$ cat src/rtl/multicycle_control_unit_pkg.sv
// Shared types, encodings and stack defaults for the multi-cycle control unit.
// The op decoder and the ALU-source mapping live here as pure functions.
package multicycle_control_unit_pkg;

  localparam int FUNCT_W     = 7;
  localparam int SP_W        = 16;
  localparam logic [15:0] STACK_TOP = 16'hFFFF;
  localparam int STACK_DEPTH = 64;

  typedef enum logic [2:0] {
    ST_FETCH  = 3'd0,
    ST_DECODE = 3'd1,
    ST_EXEC   = 3'd2,
    ST_MEM    = 3'd3,
    ST_WB     = 3'd4,
    ST_PUSH   = 3'd5,
    ST_POP    = 3'd6,
    ST_TRAP   = 3'd7
  } state_t;

  typedef enum logic [3:0] {
    OP_R    = 4'd0,
    OP_ANDI = 4'd1,
    OP_ADDI = 4'd2,
    OP_LW   = 4'd3,
    OP_SW   = 4'd4,
    OP_BEQ  = 4'd5,
    OP_J    = 4'd6,
    OP_JAL  = 4'd7,
    OP_SLL  = 4'd8,
    OP_SLR  = 4'd9,
    OP_SLLV = 4'd10,
    OP_SLRV = 4'd11
  } op_t;

  typedef struct packed {
    logic legal;
    op_t  op;
  } decode_t;

  localparam logic [1:0] TYPE_R = 2'b00;
  localparam logic [1:0] TYPE_I = 2'b01;
  localparam logic [1:0] TYPE_J = 2'b10;
  localparam logic [1:0] TYPE_S = 2'b11;

  localparam logic [1:0] ALU_SRC_REG   = 2'b00;
  localparam logic [1:0] ALU_SRC_SHAMT = 2'b01;
  localparam logic [1:0] ALU_SRC_IMM   = 2'b10;
  localparam logic [1:0] ALU_SRC_VAR   = 2'b11;

  localparam logic [1:0] PC_SRC_NEXT   = 2'b00;
  localparam logic [1:0] PC_SRC_JUMP   = 2'b01;
  localparam logic [1:0] PC_SRC_BRANCH = 2'b10;
  localparam logic [1:0] PC_SRC_RET    = 2'b11;

  localparam logic [1:0] WD_SEL_RT     = 2'b00;
  localparam logic [1:0] WD_SEL_RS     = 2'b01;
  localparam logic [1:0] WD_SEL_RET_PC = 2'b10;

  // sub is the zero-extended low field of funct; anything outside the map is illegal
  function automatic decode_t decode_funct(input logic [1:0] ftype, input logic [31:0] sub);
    decode_t d;
    d.legal = 1'b1;
    d.op    = OP_R;
    case (ftype)
      TYPE_R: d.op = OP_R;
      TYPE_I: begin
        case (sub)
          32'd0:   d.op = OP_ANDI;
          32'd1:   d.op = OP_ADDI;
          32'd2:   d.op = OP_LW;
          32'd3:   d.op = OP_SW;
          32'd4:   d.op = OP_BEQ;
          default: d.legal = 1'b0;
        endcase
      end
      TYPE_J: begin
        case (sub)
          32'd0:   d.op = OP_J;
          32'd1:   d.op = OP_JAL;
          default: d.legal = 1'b0;
        endcase
      end
      TYPE_S: begin
        case (sub)
          32'd0:   d.op = OP_SLL;
          32'd1:   d.op = OP_SLR;
          32'd2:   d.op = OP_SLLV;
          32'd3:   d.op = OP_SLRV;
          default: d.legal = 1'b0;
        endcase
      end
      default: d.legal = 1'b0;
    endcase
    return d;
  endfunction

  function automatic logic [1:0] alu_src_of(input op_t op);
    logic [1:0] sel;
    case (op)
      OP_ANDI, OP_ADDI, OP_LW, OP_SW, OP_BEQ: sel = ALU_SRC_IMM;
      OP_SLL, OP_SLR:                         sel = ALU_SRC_SHAMT;
      OP_SLLV, OP_SLRV:                       sel = ALU_SRC_VAR;
      default:                                sel = ALU_SRC_REG;
    endcase
    return sel;
  endfunction

endpackage

$ cat src/rtl/multicycle_control_unit_if.sv
// Shared memory-port handshake between the control unit (master) and the memory/address muxes (slave).
interface multicycle_control_unit_if;
  logic       mem_req;
  logic       mem_read;
  logic       mem_write;
  logic       mem_ready;
  logic [1:0] wd_sel;
  logic       sp_sel;

  modport master (output mem_req, output mem_read, output mem_write,
                  output wd_sel, output sp_sel, input mem_ready);
  modport slave  (input mem_req, input mem_read, input mem_write,
                  input wd_sel, input sp_sel, output mem_ready);
endinterface

$ cat src/rtl/multicycle_control_unit_stack_pointer_unit.sv
// Bounded return-stack pointer: grows down from STACK_TOP, refuses to move past full or empty.
module multicycle_control_unit_stack_pointer_unit
  import multicycle_control_unit_pkg::*;
#(
  parameter int              SP_W_P        = SP_W,
  parameter logic [SP_W_P-1:0] STACK_TOP_P = STACK_TOP,
  parameter int              STACK_DEPTH_P = STACK_DEPTH
) (
  input  logic              clk,
  input  logic              rst,
  input  logic              push_en,
  input  logic              pop_en,
  output logic [SP_W_P-1:0] sp,
  output logic              full,
  output logic              empty
);

  localparam logic [SP_W_P-1:0] FULL_SP = STACK_TOP_P - SP_W_P'(STACK_DEPTH_P);

  logic [SP_W_P-1:0] sp_r;

  // stack pointer register; the bound checks make wrap-around unreachable
  always_ff @(posedge clk) begin
    if (rst) begin
      sp_r <= STACK_TOP_P;
    end else if (push_en && (sp_r != FULL_SP)) begin
      sp_r <= sp_r - SP_W_P'(1);
    end else if (pop_en && (sp_r != STACK_TOP_P)) begin
      sp_r <= sp_r + SP_W_P'(1);
    end else begin
      sp_r <= sp_r;
    end
  end

  assign sp    = sp_r;
  assign full  = (sp_r == FULL_SP);
  assign empty = (sp_r == STACK_TOP_P);

endmodule

$ cat src/rtl/multicycle_control_unit.sv
// Multi-cycle control FSM: FETCH/DECODE/EXEC/MEM/WB plus PUSH/POP for the hardware
// return stack and a sticky TRAP state that only reset leaves.
module multicycle_control_unit
  import multicycle_control_unit_pkg::*;
#(
  parameter int              FUNCT_W_P     = FUNCT_W,
  parameter int              SP_W_P        = SP_W,
  parameter logic [SP_W_P-1:0] STACK_TOP_P = STACK_TOP,
  parameter int              STACK_DEPTH_P = STACK_DEPTH
) (
  input  logic                 clk,
  input  logic                 rst,
  input  logic [FUNCT_W_P-1:0] funct,
  input  logic                 stop_bit,
  multicycle_control_unit_if.master mem,
  output logic                 ir_write,
  output logic                 pc_write,
  output logic [1:0]           pc_src,
  output logic                 branch,
  output logic                 jump,
  output logic [1:0]           alu_src,
  output logic                 mem_to_reg,
  output logic                 reg_write,
  output logic [SP_W_P-1:0]    sp_out,
  output logic                 busy,
  output logic                 illegal,
  output logic                 stack_ovf,
  output logic                 stack_unf
);

  state_t  state_r, next_s;
  op_t     op_r;
  logic    stop_r;
  logic    illegal_r, ovf_r, unf_r;
  logic    set_illegal_s, set_ovf_s, set_unf_s;
  logic    push_s, pop_s, full_s, empty_s;
  decode_t dec_s;
  state_t  retire_s;

  assign dec_s    = decode_funct(funct[FUNCT_W_P-1 -: 2], 32'(funct[FUNCT_W_P-3:0]));
  // RETIRE is not a state: the last cycle of an instruction jumps straight to POP or FETCH
  assign retire_s = (stop_r && (op_r != OP_JAL)) ? ST_POP : ST_FETCH;

  multicycle_control_unit_stack_pointer_unit #(
    .SP_W_P        (SP_W_P),
    .STACK_TOP_P   (STACK_TOP_P),
    .STACK_DEPTH_P (STACK_DEPTH_P)
  ) u_sp (
    .clk     (clk),
    .rst     (rst),
    .push_en (push_s),
    .pop_en  (pop_s),
    .sp      (sp_out),
    .full    (full_s),
    .empty   (empty_s)
  );

  // state, latched instruction fields and sticky fault flags
  always_ff @(posedge clk) begin
    if (rst) begin
      state_r   <= ST_FETCH;
      op_r      <= OP_R;
      stop_r    <= 1'b0;
      illegal_r <= 1'b0;
      ovf_r     <= 1'b0;
      unf_r     <= 1'b0;
    end else begin
      state_r   <= next_s;
      if (state_r == ST_DECODE) begin
        op_r   <= dec_s.op;
        stop_r <= stop_bit;
      end
      illegal_r <= illegal_r | set_illegal_s;
      ovf_r     <= ovf_r | set_ovf_s;
      unf_r     <= unf_r | set_unf_s;
    end
  end

  // next-state and control strobes
  always_comb begin
    next_s        = state_r;
    mem.mem_req   = 1'b0;
    mem.mem_read  = 1'b0;
    mem.mem_write = 1'b0;
    mem.wd_sel    = WD_SEL_RT;
    mem.sp_sel    = 1'b0;
    ir_write      = 1'b0;
    pc_write      = 1'b0;
    pc_src        = PC_SRC_NEXT;
    branch        = 1'b0;
    jump          = 1'b0;
    alu_src       = ALU_SRC_REG;
    mem_to_reg    = 1'b0;
    reg_write     = 1'b0;
    push_s        = 1'b0;
    pop_s         = 1'b0;
    set_illegal_s = 1'b0;
    set_ovf_s     = 1'b0;
    set_unf_s     = 1'b0;
    case (state_r)
      ST_FETCH: begin
        mem.mem_req  = 1'b1;
        mem.mem_read = 1'b1;
        if (mem.mem_ready) begin
          ir_write = 1'b1;
          pc_write = 1'b1;
          pc_src   = PC_SRC_NEXT;
          next_s   = ST_DECODE;
        end else begin
          next_s   = ST_FETCH;
        end
      end
      ST_DECODE: begin
        if (dec_s.legal) begin
          next_s        = ST_EXEC;
        end else begin
          set_illegal_s = 1'b1;
          next_s        = ST_TRAP;
        end
      end
      ST_EXEC: begin
        alu_src = alu_src_of(op_r);
        case (op_r)
          OP_LW, OP_SW: next_s = ST_MEM;
          OP_BEQ: begin
            branch = 1'b1;
            next_s = retire_s;
          end
          OP_J: begin
            jump     = 1'b1;
            pc_write = 1'b1;
            pc_src   = PC_SRC_JUMP;
            next_s   = retire_s;
          end
          OP_JAL: begin
            if (full_s) begin
              set_ovf_s = 1'b1;
              next_s    = ST_TRAP;
            end else begin
              push_s    = 1'b1;
              next_s    = ST_PUSH;
            end
          end
          default: next_s = ST_WB;
        endcase
      end
      ST_MEM: begin
        mem.mem_req = 1'b1;
        if (op_r == OP_SW) begin
          mem.mem_write = 1'b1;
          mem.wd_sel    = WD_SEL_RT;
        end else begin
          mem.mem_read  = 1'b1;
        end
        if (mem.mem_ready) begin
          next_s = (op_r == OP_SW) ? retire_s : ST_WB;
        end else begin
          next_s = ST_MEM;
        end
      end
      ST_WB: begin
        reg_write  = 1'b1;
        mem_to_reg = (op_r == OP_LW) ? 1'b0 : 1'b1;
        next_s     = retire_s;
      end
      ST_PUSH: begin
        mem.mem_req   = 1'b1;
        mem.mem_write = 1'b1;
        mem.sp_sel    = 1'b1;
        mem.wd_sel    = WD_SEL_RET_PC;
        if (mem.mem_ready) begin
          jump     = 1'b1;
          pc_write = 1'b1;
          pc_src   = PC_SRC_JUMP;
          next_s   = retire_s;
        end else begin
          next_s   = ST_PUSH;
        end
      end
      ST_POP: begin
        if (empty_s) begin
          set_unf_s = 1'b1;
          next_s    = ST_TRAP;
        end else begin
          mem.mem_req  = 1'b1;
          mem.mem_read = 1'b1;
          mem.sp_sel   = 1'b1;
          if (mem.mem_ready) begin
            pc_write = 1'b1;
            pc_src   = PC_SRC_RET;
            pop_s    = 1'b1;
            next_s   = ST_FETCH;
          end else begin
            next_s   = ST_POP;
          end
        end
      end
      ST_TRAP: next_s = ST_TRAP;
      default: next_s = ST_TRAP;
    endcase
  end

  assign busy      = (state_r != ST_FETCH);
  assign illegal   = illegal_r;
  assign stack_ovf = ovf_r;
  assign stack_unf = unf_r;

endmodule

$ cat src/flat_wrapper.sv
// flat-port wrapper written by rule: the top's interface ports become plain ports
module multicycle_control_unit_flat import multicycle_control_unit_pkg::*;
#(
  parameter int              FUNCT_W_P     = FUNCT_W,
  parameter int              SP_W_P        = SP_W,
  parameter logic [SP_W_P-1:0] STACK_TOP_P = STACK_TOP,
  parameter int              STACK_DEPTH_P = STACK_DEPTH
)
  (clk, rst, funct, stop_bit, ir_write, pc_write, pc_src, branch, jump, alu_src, mem_to_reg, reg_write, sp_out, busy, illegal, stack_ovf, stack_unf, mem_mem_req, mem_mem_read, mem_mem_write, mem_wd_sel, mem_sp_sel, mem_mem_ready);
  multicycle_control_unit_if mem_i ();
  input  logic clk;
  input  logic rst;
  input  logic [FUNCT_W_P-1:0] funct;
  input  logic stop_bit;
  output logic ir_write;
  output logic pc_write;
  output logic [1:0] pc_src;
  output logic branch;
  output logic jump;
  output logic [1:0] alu_src;
  output logic mem_to_reg;
  output logic reg_write;
  output logic [SP_W_P-1:0] sp_out;
  output logic busy;
  output logic illegal;
  output logic stack_ovf;
  output logic stack_unf;
  output wire logic [$bits(mem_i.mem_req)-1:0] mem_mem_req;
  output wire logic [$bits(mem_i.mem_read)-1:0] mem_mem_read;
  output wire logic [$bits(mem_i.mem_write)-1:0] mem_mem_write;
  output wire logic [$bits(mem_i.wd_sel)-1:0] mem_wd_sel;
  output wire logic [$bits(mem_i.sp_sel)-1:0] mem_sp_sel;
  input wire logic [$bits(mem_i.mem_ready)-1:0] mem_mem_ready;
  assign mem_mem_req = mem_i.mem_req;
  assign mem_mem_read = mem_i.mem_read;
  assign mem_mem_write = mem_i.mem_write;
  assign mem_wd_sel = mem_i.wd_sel;
  assign mem_sp_sel = mem_i.sp_sel;
  assign mem_i.mem_ready = mem_mem_ready;
  multicycle_control_unit #(.FUNCT_W_P(FUNCT_W_P), .SP_W_P(SP_W_P), .STACK_TOP_P(STACK_TOP_P), .STACK_DEPTH_P(STACK_DEPTH_P)) u_core (.clk(clk), .rst(rst), .funct(funct), .stop_bit(stop_bit), .mem(mem_i), .ir_write(ir_write), .pc_write(pc_write), .pc_src(pc_src), .branch(branch), .jump(jump), .alu_src(alu_src), .mem_to_reg(mem_to_reg), .reg_write(reg_write), .sp_out(sp_out), .busy(busy), .illegal(illegal), .stack_ovf(stack_ovf), .stack_unf(stack_unf));
endmodule
$ cat config.mk
export PLATFORM = asap7
export DESIGN_NAME = multicycle_control_unit_flat
export DESIGN_NICKNAME = d
export VERILOG_FILES = /design/src/rtl/multicycle_control_unit_pkg.sv /design/src/rtl/multicycle_control_unit_if.sv /design/src/rtl/multicycle_control_unit_stack_pointer_unit.sv /design/src/rtl/multicycle_control_unit.sv /design/src/flat_wrapper.sv
export SDC_FILE = /design/constraint.sdc
export NUM_CORES = 1
export LEC_CHECK = 0
export ABC_CLOCK_PERIOD_IN_PS = 667
export BUFFER_PORTS_ARGS = -buffer_cell BUFx2_ASAP7_75t_R
export CORE_MARGIN = 1.2
export CORE_UTILIZATION = 55
export CORNER = TC
export DETAILED_ROUTE_END_ITERATION = 10
export PLACE_DENSITY = 0.9
export SLEW_MARGIN = 20
export SYNTH_ARGS = -nofsm -noshare
export SYNTH_HDL_FRONTEND = slang
export SYNTH_SLANG_ARGS = --single-unit
$ cat constraint.sdc
# times in ps, capacitances in fF
create_clock -name clk -period 667 [get_ports clk]
set_input_delay 66.7 -clock clk [delete_from_list [all_inputs] [get_ports clk]]
set_output_delay 66.7 -clock clk [all_outputs]
set_load 2 [all_outputs]
After elaboration in Yosys (flattened, before gate mapping)
Memory sizes are Yosys's and may differ from the RTL's. A register that Yosys moved wholly into a read port is not among the register bits.
Index checks and enable logic that the tools add are counted.
Widths: inputs -> output; s select.
{ "op_classes": {"n_addsub": 2, "mul": 0, "div": 0, "n_lt_le_gt_ge": 0, "n_eq_ne": 24, "n_shift": 0, "muxes": 59, "bitwise_logic": 3, "n_reduce_logical": 15} }
{ "op_table": {"columns": ["op", "n"], "rows": [
  ["$eq 16x16->1 const B", 2],
  ["$mux 16", 2],
  ["$ne 16x16->1 const B", 2],
  ["$pmux 4 s4", 2],
  ["$mux 1", 29],
  ["$pmux 3 s8", 1],
  ["$mux 3", 7],
  ["$add 16x1->16 const B", 1],
  ["$eq 4x3->1 const B", 4],
  ["$sub 16x1->16 const B", 1],
  ["$pmux 3 s5", 1],
  ["$eq 3x3->1 const B", 4],
  ["$eq 5x2->1 const B", 2],
  ["$mux 2", 5],
  ["$pmux 1 s3", 3],
  ["$pmux 3 s3", 1],
  ["$mux 4", 2],
  ["$pmux 1 s2", 4],
  ["$reduce_or 2->1", 4],
  ["$eq 3x2->1 const B", 2],
  ["$pmux 2 s3", 1],
  ["$pmux 3 s2", 1],
  ["$eq 5x1->1 const B", 1],
  ["$eq 5x3->1 const B", 1],
  ["other kinds (15)", 20]
]} }
{ "word_totals": {"ff_bits": 27, "latchBits": 0, "ramBits": 0, "rom_bits": 32, "inputBits": 11, "output_inout_bits": 36, "word_cells": 111, "memories": 1} }
{ "memory_table": {"columns": ["memory", "depth", "word_bits", "rd", "rd_clocked_by_memory_dff", "write_ports", "line_no", "rtl"], "rows": [
  ["(name not given)", 16, 2, 1, 1, 0, "multicycle_control_unit_pkg.sv:100", "case (op)"]
]} }

Logic depth before layout (Yosys ltp)
Gate-level depths: netlist of the first run.
{ "logic_depth": {"depth_word": 7, "mapped_depth": 14, "mapped_depth_nobuf": 12} }

By module
From an unflattened synthesis of the first run, not the netlist that was laid out.
{ "hier_totals": {"cells_unflattened": 342, "hier_area_um2": 38.083} }
{ "modules_own_cells": {"columns": ["mod", "instances", "cells_per_inst", "area_per_inst_um2", "seq_area_each_um2"], "rows": [
  ["multicycle_control_unit_stack_pointer_unit", 1, 184, 20.864, 4.666],
  ["multicycle_control_unit", 1, 158, 17.219, 3.791]
]} }

Worst setup path before layout of the first run
Ideal clock, no wire load.
{ "synth_timing": {"kind": "flip-flop to flip-flop", "from": "register u_core.u_sp.sp_r[11], in the netlist u_core.u_sp.sp[11]", "to": "register u_core.u_sp.sp_r[10], in the netlist u_core.u_sp.sp[10]", "t_arrival_ps": 466.8, "t_required_ps": 645.4, "slack_ps": 178.6, "path_stages_with_launch": 15, "period_less_slack_ps": 488.4, "path_cell_list": "DFFHQNx1 -> BUFx6f -> OR4x1 -> OR4x2 -> OAI21x1 -> INVx3 -> BUFx6f -> FAx1 -> AND4x1 -> NAND2x1 -> OA211x2 -> OAI22x1 -> OA21x2 -> XNOR2x2 -> NAND2x1"} }
{ "synth_via": {"elab_chain_len": 6} }
{ "synth_rtl": {"columns": ["item", "line_no", "rtl"], "rows": [
  ["start, declared", "multicycle_control_unit_stack_pointer_unit.sv:20", "logic [SP_W_P-1:0] sp_r;"],
  ["start signal, assigned", "multicycle_control_unit_stack_pointer_unit.sv:27", "sp_r <= sp_r - SP_W_P'(1);"],
  ["start signal, assigned", "multicycle_control_unit_stack_pointer_unit.sv:29", "sp_r <= sp_r + SP_W_P'(1);"],
  ["start signal, assigned", "multicycle_control_unit_stack_pointer_unit.sv:31", "sp_r <= sp_r;"],
  ["$eq 16x16->1", "multicycle_control_unit_stack_pointer_unit.sv:36", "assign full = (sp_r == FULL_SP);"],
  ["$mux 1", "multicycle_control_unit.sv:136", "if (full_s) begin"],
  ["$mux 1", "multicycle_control_unit.sv:123", "case (op_r)"],
  ["$mux 1", "multicycle_control_unit.sv:100", "case (state_r)"],
  ["$logic_and 1x1->1", "multicycle_control_unit_stack_pointer_unit.sv:26", "end else if (push_en && (sp_r != FULL_SP)) begin"],
  ["$mux 16 / $reduce_bool 2->1 (equally long branches)", null, null]
]} }
Parallel ways exist; a longest one is shown, timed or not.
A chain may end at the register's enable or synchronous reset.

Worst setup path after layout of the first run
{ "layout_timing": {"from": "register u_core.u_sp.sp_r[5], in the netlist u_core.u_sp.sp[5]", "to": "register u_core.u_sp.sp_r[10], in the netlist u_core.u_sp.sp[10]"} }
{ "layout_via": {"elab_chain_len": 6} }
{ "layout_rtl": {"columns": ["item"], "rows": [
  ["branches (longest 6 deep; another with $add 16x1->16)"]
]} }
Parallel ways; which one is timed is not known. The select of a mux whose other input is x is not followed.

==> results of run 1 <==
registers in the layout, indices dropped and copies added, names as in the netlist, named ones only:
register,cells
u_core.stack_unf,1
u_core.stack_ovf,1
u_core.op_r,4
u_core.illegal,1
u_core.state_r,3
u_core.u_sp.sp,16
u_core.stop_r,1
per-stage QoR:
| stage | hold WS, ps | std cells | util | setup slack (ps) |
|---|---|---|---|---|
| 2_1_floorplan | 51.9 | 307 | - | 179 |
| 3_3_place_gp | 53.3 | 386 | 0.629 | 125 |
| 3_5_place_dp | 53.8 | 386 | 0.629 | 114 |
| 4_1_cts | 42.0 | 394 | 0.643 | 108 |
| 5_1_grt | 42.0 | 394 | 0.643 | 84.8 |
| 6_report | 41.2 | 394 | 0.643 | 98.1 |
routing by layer:
metal | global-route usage | part of all wire | vias up
M7 | 0 | 0 | -
M6 | 0 | 0 | 0
M5 | 0.0281 | 0.044 | 0
M4 | 0.0179 | 0.093 | 41
M3 | 0.154 | 0.48 | 201
M2 | 0.186 | 0.38 | 1492
M1 | - | - | 1101
power by group through the flow:
| stage | logic (mW) | registers, mW | clock network [mW] |
|---|---|---|---|
| 2_1_floorplan | 0.0198 | 0.0585 | 0 |
| 3_3_place_gp | 0.0219 | 0.0601 | 0 |
| 3_5_place_dp | 0.0222 | 0.0601 | 0 |
| 4_1_cts | 0.0222 | 0.0579 | 0.0401 |
| 5_1_grt | 0.0233 | 0.0581 | 0.0414 |
| 6_report | 0.0222 | 0.0579 | 0.0399 |
final timing paths:
kind | from | end | slack, ps | cells past startpoint
max | u_core.u_sp.sp[5]$_SDFFE_PP1P_ | u_core.u_sp.sp[10]$_SDFFE_PP1P_ | 98 | 12
min | rst | u_core.illegal$_SDFF_PP0_ | 41 | 2
max reg2reg | u_core.u_sp.sp[5]$_SDFFE_PP1P_ | u_core.u_sp.sp[10]$_SDFFE_PP1P_ | 98 | 12
min reg2reg | u_core.stack_unf$_SDFF_PP0_ | u_core.stack_unf$_SDFF_PP0_ | 53 | 1
layout make-up:
cell class              count  area share
multi-input cells         206       0.566
flip-flops and latches     29       0.222
repair buffers             46      0.0885
inverters                  48      0.0571
well taps                  56      0.0429
clock buffers               8      0.0222
tie cells                   1     0.00115
kinds of logic (layout without fill, tap and decap cells):
family                     Yosys count  after routing  synth area share
adders and majority gates            3              3            0.0136
AOI/OAI and AO/OA                   54             54             0.174
other                                1              1           0.00128
xor gates and xnor gates            12             12            0.0596
buffers and inverters               71            102             0.122
and+or+nand+nor                    137            137             0.382
DFF                                 29             29             0.247
layout by cell type, fill, tap and decap left out, types with 5 or more instances in the layout:
cell type and instances:
AND2x2 11, AND3x1 13, AND4x1 18, AO21x1 12, AOI21x1 7, BUFx2 51
DFFHQNx1 29, INVx1 46, NAND2x1 27, NOR2x1 7, OA211x2 6, OA21x2 15
OR2x2 7, OR3x1 25, OR4x1 15, OR5x1 5, XNOR2x1 8
worst reg2reg max path, stage by stage, from the launching register on:
cell	delay (ps)
DFFHQNx1	90
OR3x1	44
OR4x2	56
OAI21x1	50
INVx3	47
FAx1	67
AND4x1	55
NAND2x1	12
OA211x2	38
OAI22x1	21
OA21x2	30
XNOR2x2	35
NAND2x1	10
==> metrics.md, run 1 <==
| Metric | Value |
|---|---|
| Crit path max-delay family | simple AND/OR/NAND/NOR gates |
| Sequential share of power | 0.483 |
| Synth top area share | 0.247 |
| Fin. max-slew vios | 0 |
| Combinational share of power | 0.185 |
| Layout area overhead | 11.2% |
| Crit. End Element | register |
| Count of cell types in the netlist | 39 |
| Crit Path Class | reg -> reg |
| Yosys warning count | 1 |
| Mean post-synth cell area | 0.112 um^2 |
| Crit-path cells | OR3x1 -> OR4x2 -> OAI21x1 -> INVx3 -> FAx1 -> AND4x1 -> NAND2x1 -> OA211x2 -> OAI22x1 -> OA21x2 -> XNOR2x2 -> NAND2x1 |
| GRT Util Overall | 0.0795 |
| Core ar. | 59.2 um^2 |
| Ports | 47 |
| Netlist Area Pre-Place | 34.2 um^2 |
| Vias in the first global route | 2585 |
| CTS Hold Bufs | 0 |
| Primary FF master, synth | DFFHQNx1 |
| DP HPWL | 531 um |
| PwrDens | 3150 nW/um^2 |
| Port bufs | 45 |
| Synth area leaders | DFFHQNx1, NAND2x1, OR3x1 |
| CTS Buf Count | 5 |
| Via count | 2835 |
| CTS Root Buffer Type | BUFx2 |
| Synth Net Count | 319 |
| Multi-input gate area | 21.5 um^2 |
| Unrepaired setup endpoints after global routing | no |
| Remaining routing DRC violations | 0 |
| Run status | complete, no violations |
| P_sw | 0.0334 mW |
| Maxcap violations | 0 |
| Ys async rst share | 0 |
| CP startpoint kind | register |
| Worst-path clk slew | 29 ps |
| Worst VDD drop | 1210 uV |
| Wire length on M4 | 65 um |
| M3 routed WL | 336 um |
| Final instance area | 38.1 um^2 |
| Pint | 0.0867 mW |
| Die span in x | 10.3 um |
| Initial DRC Count | 64 |
| First-pass GRT wire length | 1160 um |
| Final wirelength | 698 um |
| Yosys reg bits | 29 |
| Rel. slew slack | 0.464 |
| Max Fclk | 1760 MHz |
| H-Tree Depth | 2 |
| Clock Path Buffers | 2 |
| TritonRoute pass-1 iters | 4 |
| Initial core utilization | 0.578 |
| Buf+Inv Stages, Crit Path | 1 |
| Routed wire per std cell | 1.77 um |
| Pin count of the biggest net entering global routing | 20 |
| Final setup fails | 0 |
| Global route overflow | 0 |
| Most frequent cell after synthesis | INVx1 |
| Design Power | 0.120 mW |
| Sw Share | 0.278 |
| Critical path arrival | 604 ps |
| Layout cell share with drive strength beyond 1 | 0.317 |
| Num rows | 28 |
| Chip Height | 10.3 um |
| Min cycle time layout | 569 ps |
| Skew-Pair Late Insertion Delay | 51 ps |
| Sequential area share after synthesis | 0.247 |
| Cell Area, Placed | 37.2 um^2 |
| Final GP Congestion | 0.527 |
| PostCTS Resize Cnt | 0 |
| Total Die Area | 106 um^2 |
| Reg area | 8.46 um^2 |
| Worst slew pin tran | 172 ps |
| DRT antenna net count | 0 |
| Final setup skew | 4.98 ps |
| Final hold vios | 0 |
| CP most frequent cell | NAND2x1 |
| Min-delay worst type | in -> reg |
| Num Clock Sinks | 29 |
| CP max FO | 19 |
| Final net count | 349 |
| Fillcell total | 334 |
| Fin Setup TNS | 0 ps |
| Critical Path RT | 702 ps |
| Cell taking the most area after synthesis | DFFHQNx1 |
| Post-synth top cells | INVx1, DFFHQNx1, NAND2x1, OR3x1, AND4x1 |
| ANT cells | 0 |
| CTS tree | built |
| Pleak | 40.0 nW |
| CP max stage cell | DFFHQNx1 |
| Clk pwr share | 0.332 |
| Max stage delay on crit path | 90 ps |
| Tcrit/Tclk final | 0.853 |
| Post-Syn Instances | 307 |
| Wire length on M2 | 265 um |
| Via density per instance | 7.20 |
| Post-CTS setup buffers | 0 |
No activity file was read; power rests on OpenSTA's default activity.
==> run 2, diff against run 1 <==
--- a/config.mk
+++ b/config.mk
@@ -12,6 +12,7 @@
 export CORNER = TC
 export DETAILED_ROUTE_END_ITERATION = 10
 export PLACE_DENSITY = 0.9
+export RECOVER_POWER = 50
 export SLEW_MARGIN = 20
 export SYNTH_ARGS = -nofsm -noshare
 export SYNTH_HDL_FRONTEND = slang
==> run 2 against run 1 <==
Effect of this change: sequential share of layout area barely moved; flip-flop and latch count did not move; clock skew unchanged; critical endpoint unchanged; largest power group unchanged.
==> metrics.md, run 2 (synthesis results as in run 1) <==
| Metric | Value |
|---|---|
| Port bufs | 45 |
| Fillcell total | 334 |
| Final setup skew | 4.98 ps |
| Layout area overhead | 11.2% |
| DRT antenna net count | 0 |
| Crit path max-delay family | simple AND/OR/NAND/NOR gates |
| Vias in the first global route | 2585 |
| Hold WS | 41.4 ps |
| Final wirelength | 698 um |
| FF-to-FF setup slack | 98 ps |
| CP most frequent cell | NAND2x1 |
| Final net count | 349 |
| CP max stage cell | DFFHQNx1 |
| Min cycle time layout | 569 ps |
| CTS Hold Bufs | 0 |
| Critical Path RT | 702 ps |
| Sw Share | 0.278 |
| Max stage delay on crit path | 90 ps |
| Core ar. | 59.2 um^2 |
| TritonRoute pass-1 iters | 4 |
| Chip Height | 10.3 um |
| Sequential share of power | 0.482 |
| M2 Resource Use GR | 0.186 |
| Combinational share of power | 0.185 |
| Worst-path clk slew | 29 ps |
| Ports | 47 |
| Worst VDD drop | 1210 uV |
| First-pass GRT wire length | 1160 um |
| CP startpoint kind | register |
| Fin. max-slew vios | 0 |
| Placed Cells incl. Taps | 386 |
| RR Startpoint | u_core.u_sp.sp[5]$_SDFFE_PP1P_ |
| Initial DRC Count | 76 |
| Most frequent cells in the layout | BUFx2, INVx1, DFFHQNx1 |
| Crit. End Element | register |
| Final worst slack | 97.9 ps |
| Skew-Pair Late Insertion Delay | 51 ps |
| Clock Path Buffers | 2 |
| Pint | 0.0867 mW |
| Buf+Inv Stages, Crit Path | 1 |
| Crit-path cells | OR3x1 -> OR4x2 -> OAI21x1 -> INVx3 -> FAx1 -> AND4x1 -> NAND2x1 -> OA211x2 -> OAI22x1 -> OA21x2 -> XNOR2x2 -> NAND2x1 |
| Crit Path Class | reg -> reg |
| Num rows | 28 |
| Final setup fails | 0 |
| Pre-CTS WS | 114 ps |
| Wire length on M4 | 65 um |
| DP HPWL | 531 um |
| ANT cells | 0 |
| Layout cell share with drive strength beyond 1 | 0.317 |
| Worst slew pin tran | 173 ps |
| M3 routed WL | 336 um |
| Via density per instance | 7.19 |
| P_sw | 0.0334 mW |
| Design Power | 0.120 mW |
| Tcrit/Tclk final | 0.853 |
| Remaining routing DRC violations | 0 |
| CTS Buf Count | 5 |
| Max Fclk | 1760 MHz |
| CTS tree | built |
| CP Capture Point | u_core.u_sp.sp[10]$_SDFFE_PP1P_ |
| Routed wire per std cell | 1.77 um |
| H-Tree Depth | 2 |
| Wire length on M2 | 264 um |
| GR Layer Usage M4 | 0.0179 |
| Reg2Reg Capture Point | u_core.u_sp.sp[10]$_SDFFE_PP1P_ |
| Pin count of the biggest net entering global routing | 20 |
| Total Die Area | 106 um^2 |
| Most common cell after layout, fill and taps aside | BUFx2 |
| GRT Util Overall | 0.0795 |
| Final cell count without fillers | 394 |
| Global route overflow | 0 |
| Pleak | 39.9 nW |
| CP max FO | 19 |
| R2R depth | 12 |
| Min-delay worst type | in -> reg |
| Crit path depth | 12 |
| PwrDens | 3160 nW/um^2 |
| GRT busiest layer | M2 |
| Post-CTS setup buffers | 0 |
| Num Clock Sinks | 29 |
| Max reg flops | 16 |
| Final hold vios | 0 |
| Rel. slew slack | 0.461 |
| Fin Setup TNS | 0 ps |
| Final GP Congestion | 0.527 |
| Maxcap violations | 0 |
| PostCTS Resize Cnt | 0 |
| Clk pwr share | 0.332 |
| CTS Root Buffer Type | BUFx2 |
| Critical path arrival | 605 ps |
| Via count | 2832 |
| GR Util M3 | 0.154 |
| CP startpoint | u_core.u_sp.sp[5]$_SDFFE_PP1P_ |
| Initial core utilization | 0.578 |
| Run status | complete, no violations |
| Die span in x | 10.3 um |
| Unrepaired setup endpoints after global routing | no |
-- run 2: cell types whose count changed in the layout (fill, tap and decap cells not counted) --
cell	before	now
BUFx3	1	0
BUFx2	51	52
-- run 2: area by class of cell --
cell class,count,area [um^2],area share
clock buffer,8,0.846,0.0222
inverter,48,2.17,0.0571
multi-input combinational,206,21.5,0.566
sequential,29,8.46,0.222
tap,56,1.63,0.0429
tie,1,0.0437,0.00115
timing repair buffer,46,3.35,0.0881
-- run 2: metal layers --
| layer | up-vias | share of wire |
|---|---|---|
| M1 | 1101 | - |
| M6 | 0 | 0 |
| M4 | 43 | 0.093 |
| M2 | 1486 | 0.38 |
| M3 | 202 | 0.48 |
| M7 | - | 0 |
| M5 | 0 | 0.044 |
-- run 2: worst min-delay path by stage --
stage	start	endpoint	slack [ps]	cells after the start
CTS	rst	u_core.illegal$_SDFF_PP0_	42	2
detailed placement	u_core.stack_unf$_SDFF_PP0_	u_core.stack_unf$_SDFF_PP0_	54	1
floorplan	u_core.stack_unf$_SDFF_PP0_	u_core.stack_unf$_SDFF_PP0_	52	1
finish	rst	u_core.illegal$_SDFF_PP0_	41	2
global placement	u_core.stack_unf$_SDFF_PP0_	u_core.stack_unf$_SDFF_PP0_	53	1
global route	rst	u_core.stack_unf$_SDFF_PP0_	42	2
-- run 2: per-stage QoR --
step	utilization	instance area (um^2)
final	0.643	38.1
after floorplan	-	34.2
after global routing	0.643	38.1
after CTS	0.643	38.1
after global placement	0.629	37.2
after detailed placement	0.629	37.2
-- run 2: power groups by stage --
stage	logic (mW)	clock network [mW]	registers [mW]
after global routing	0.0233	0.0414	0.0581
after global placement	0.0219	0	0.0601
after CTS	0.0222	0.0401	0.0579
final	0.0222	0.0399	0.0580
after floorplan	0.0198	0	0.0585
after detailed placement	0.0222	0	0.0601
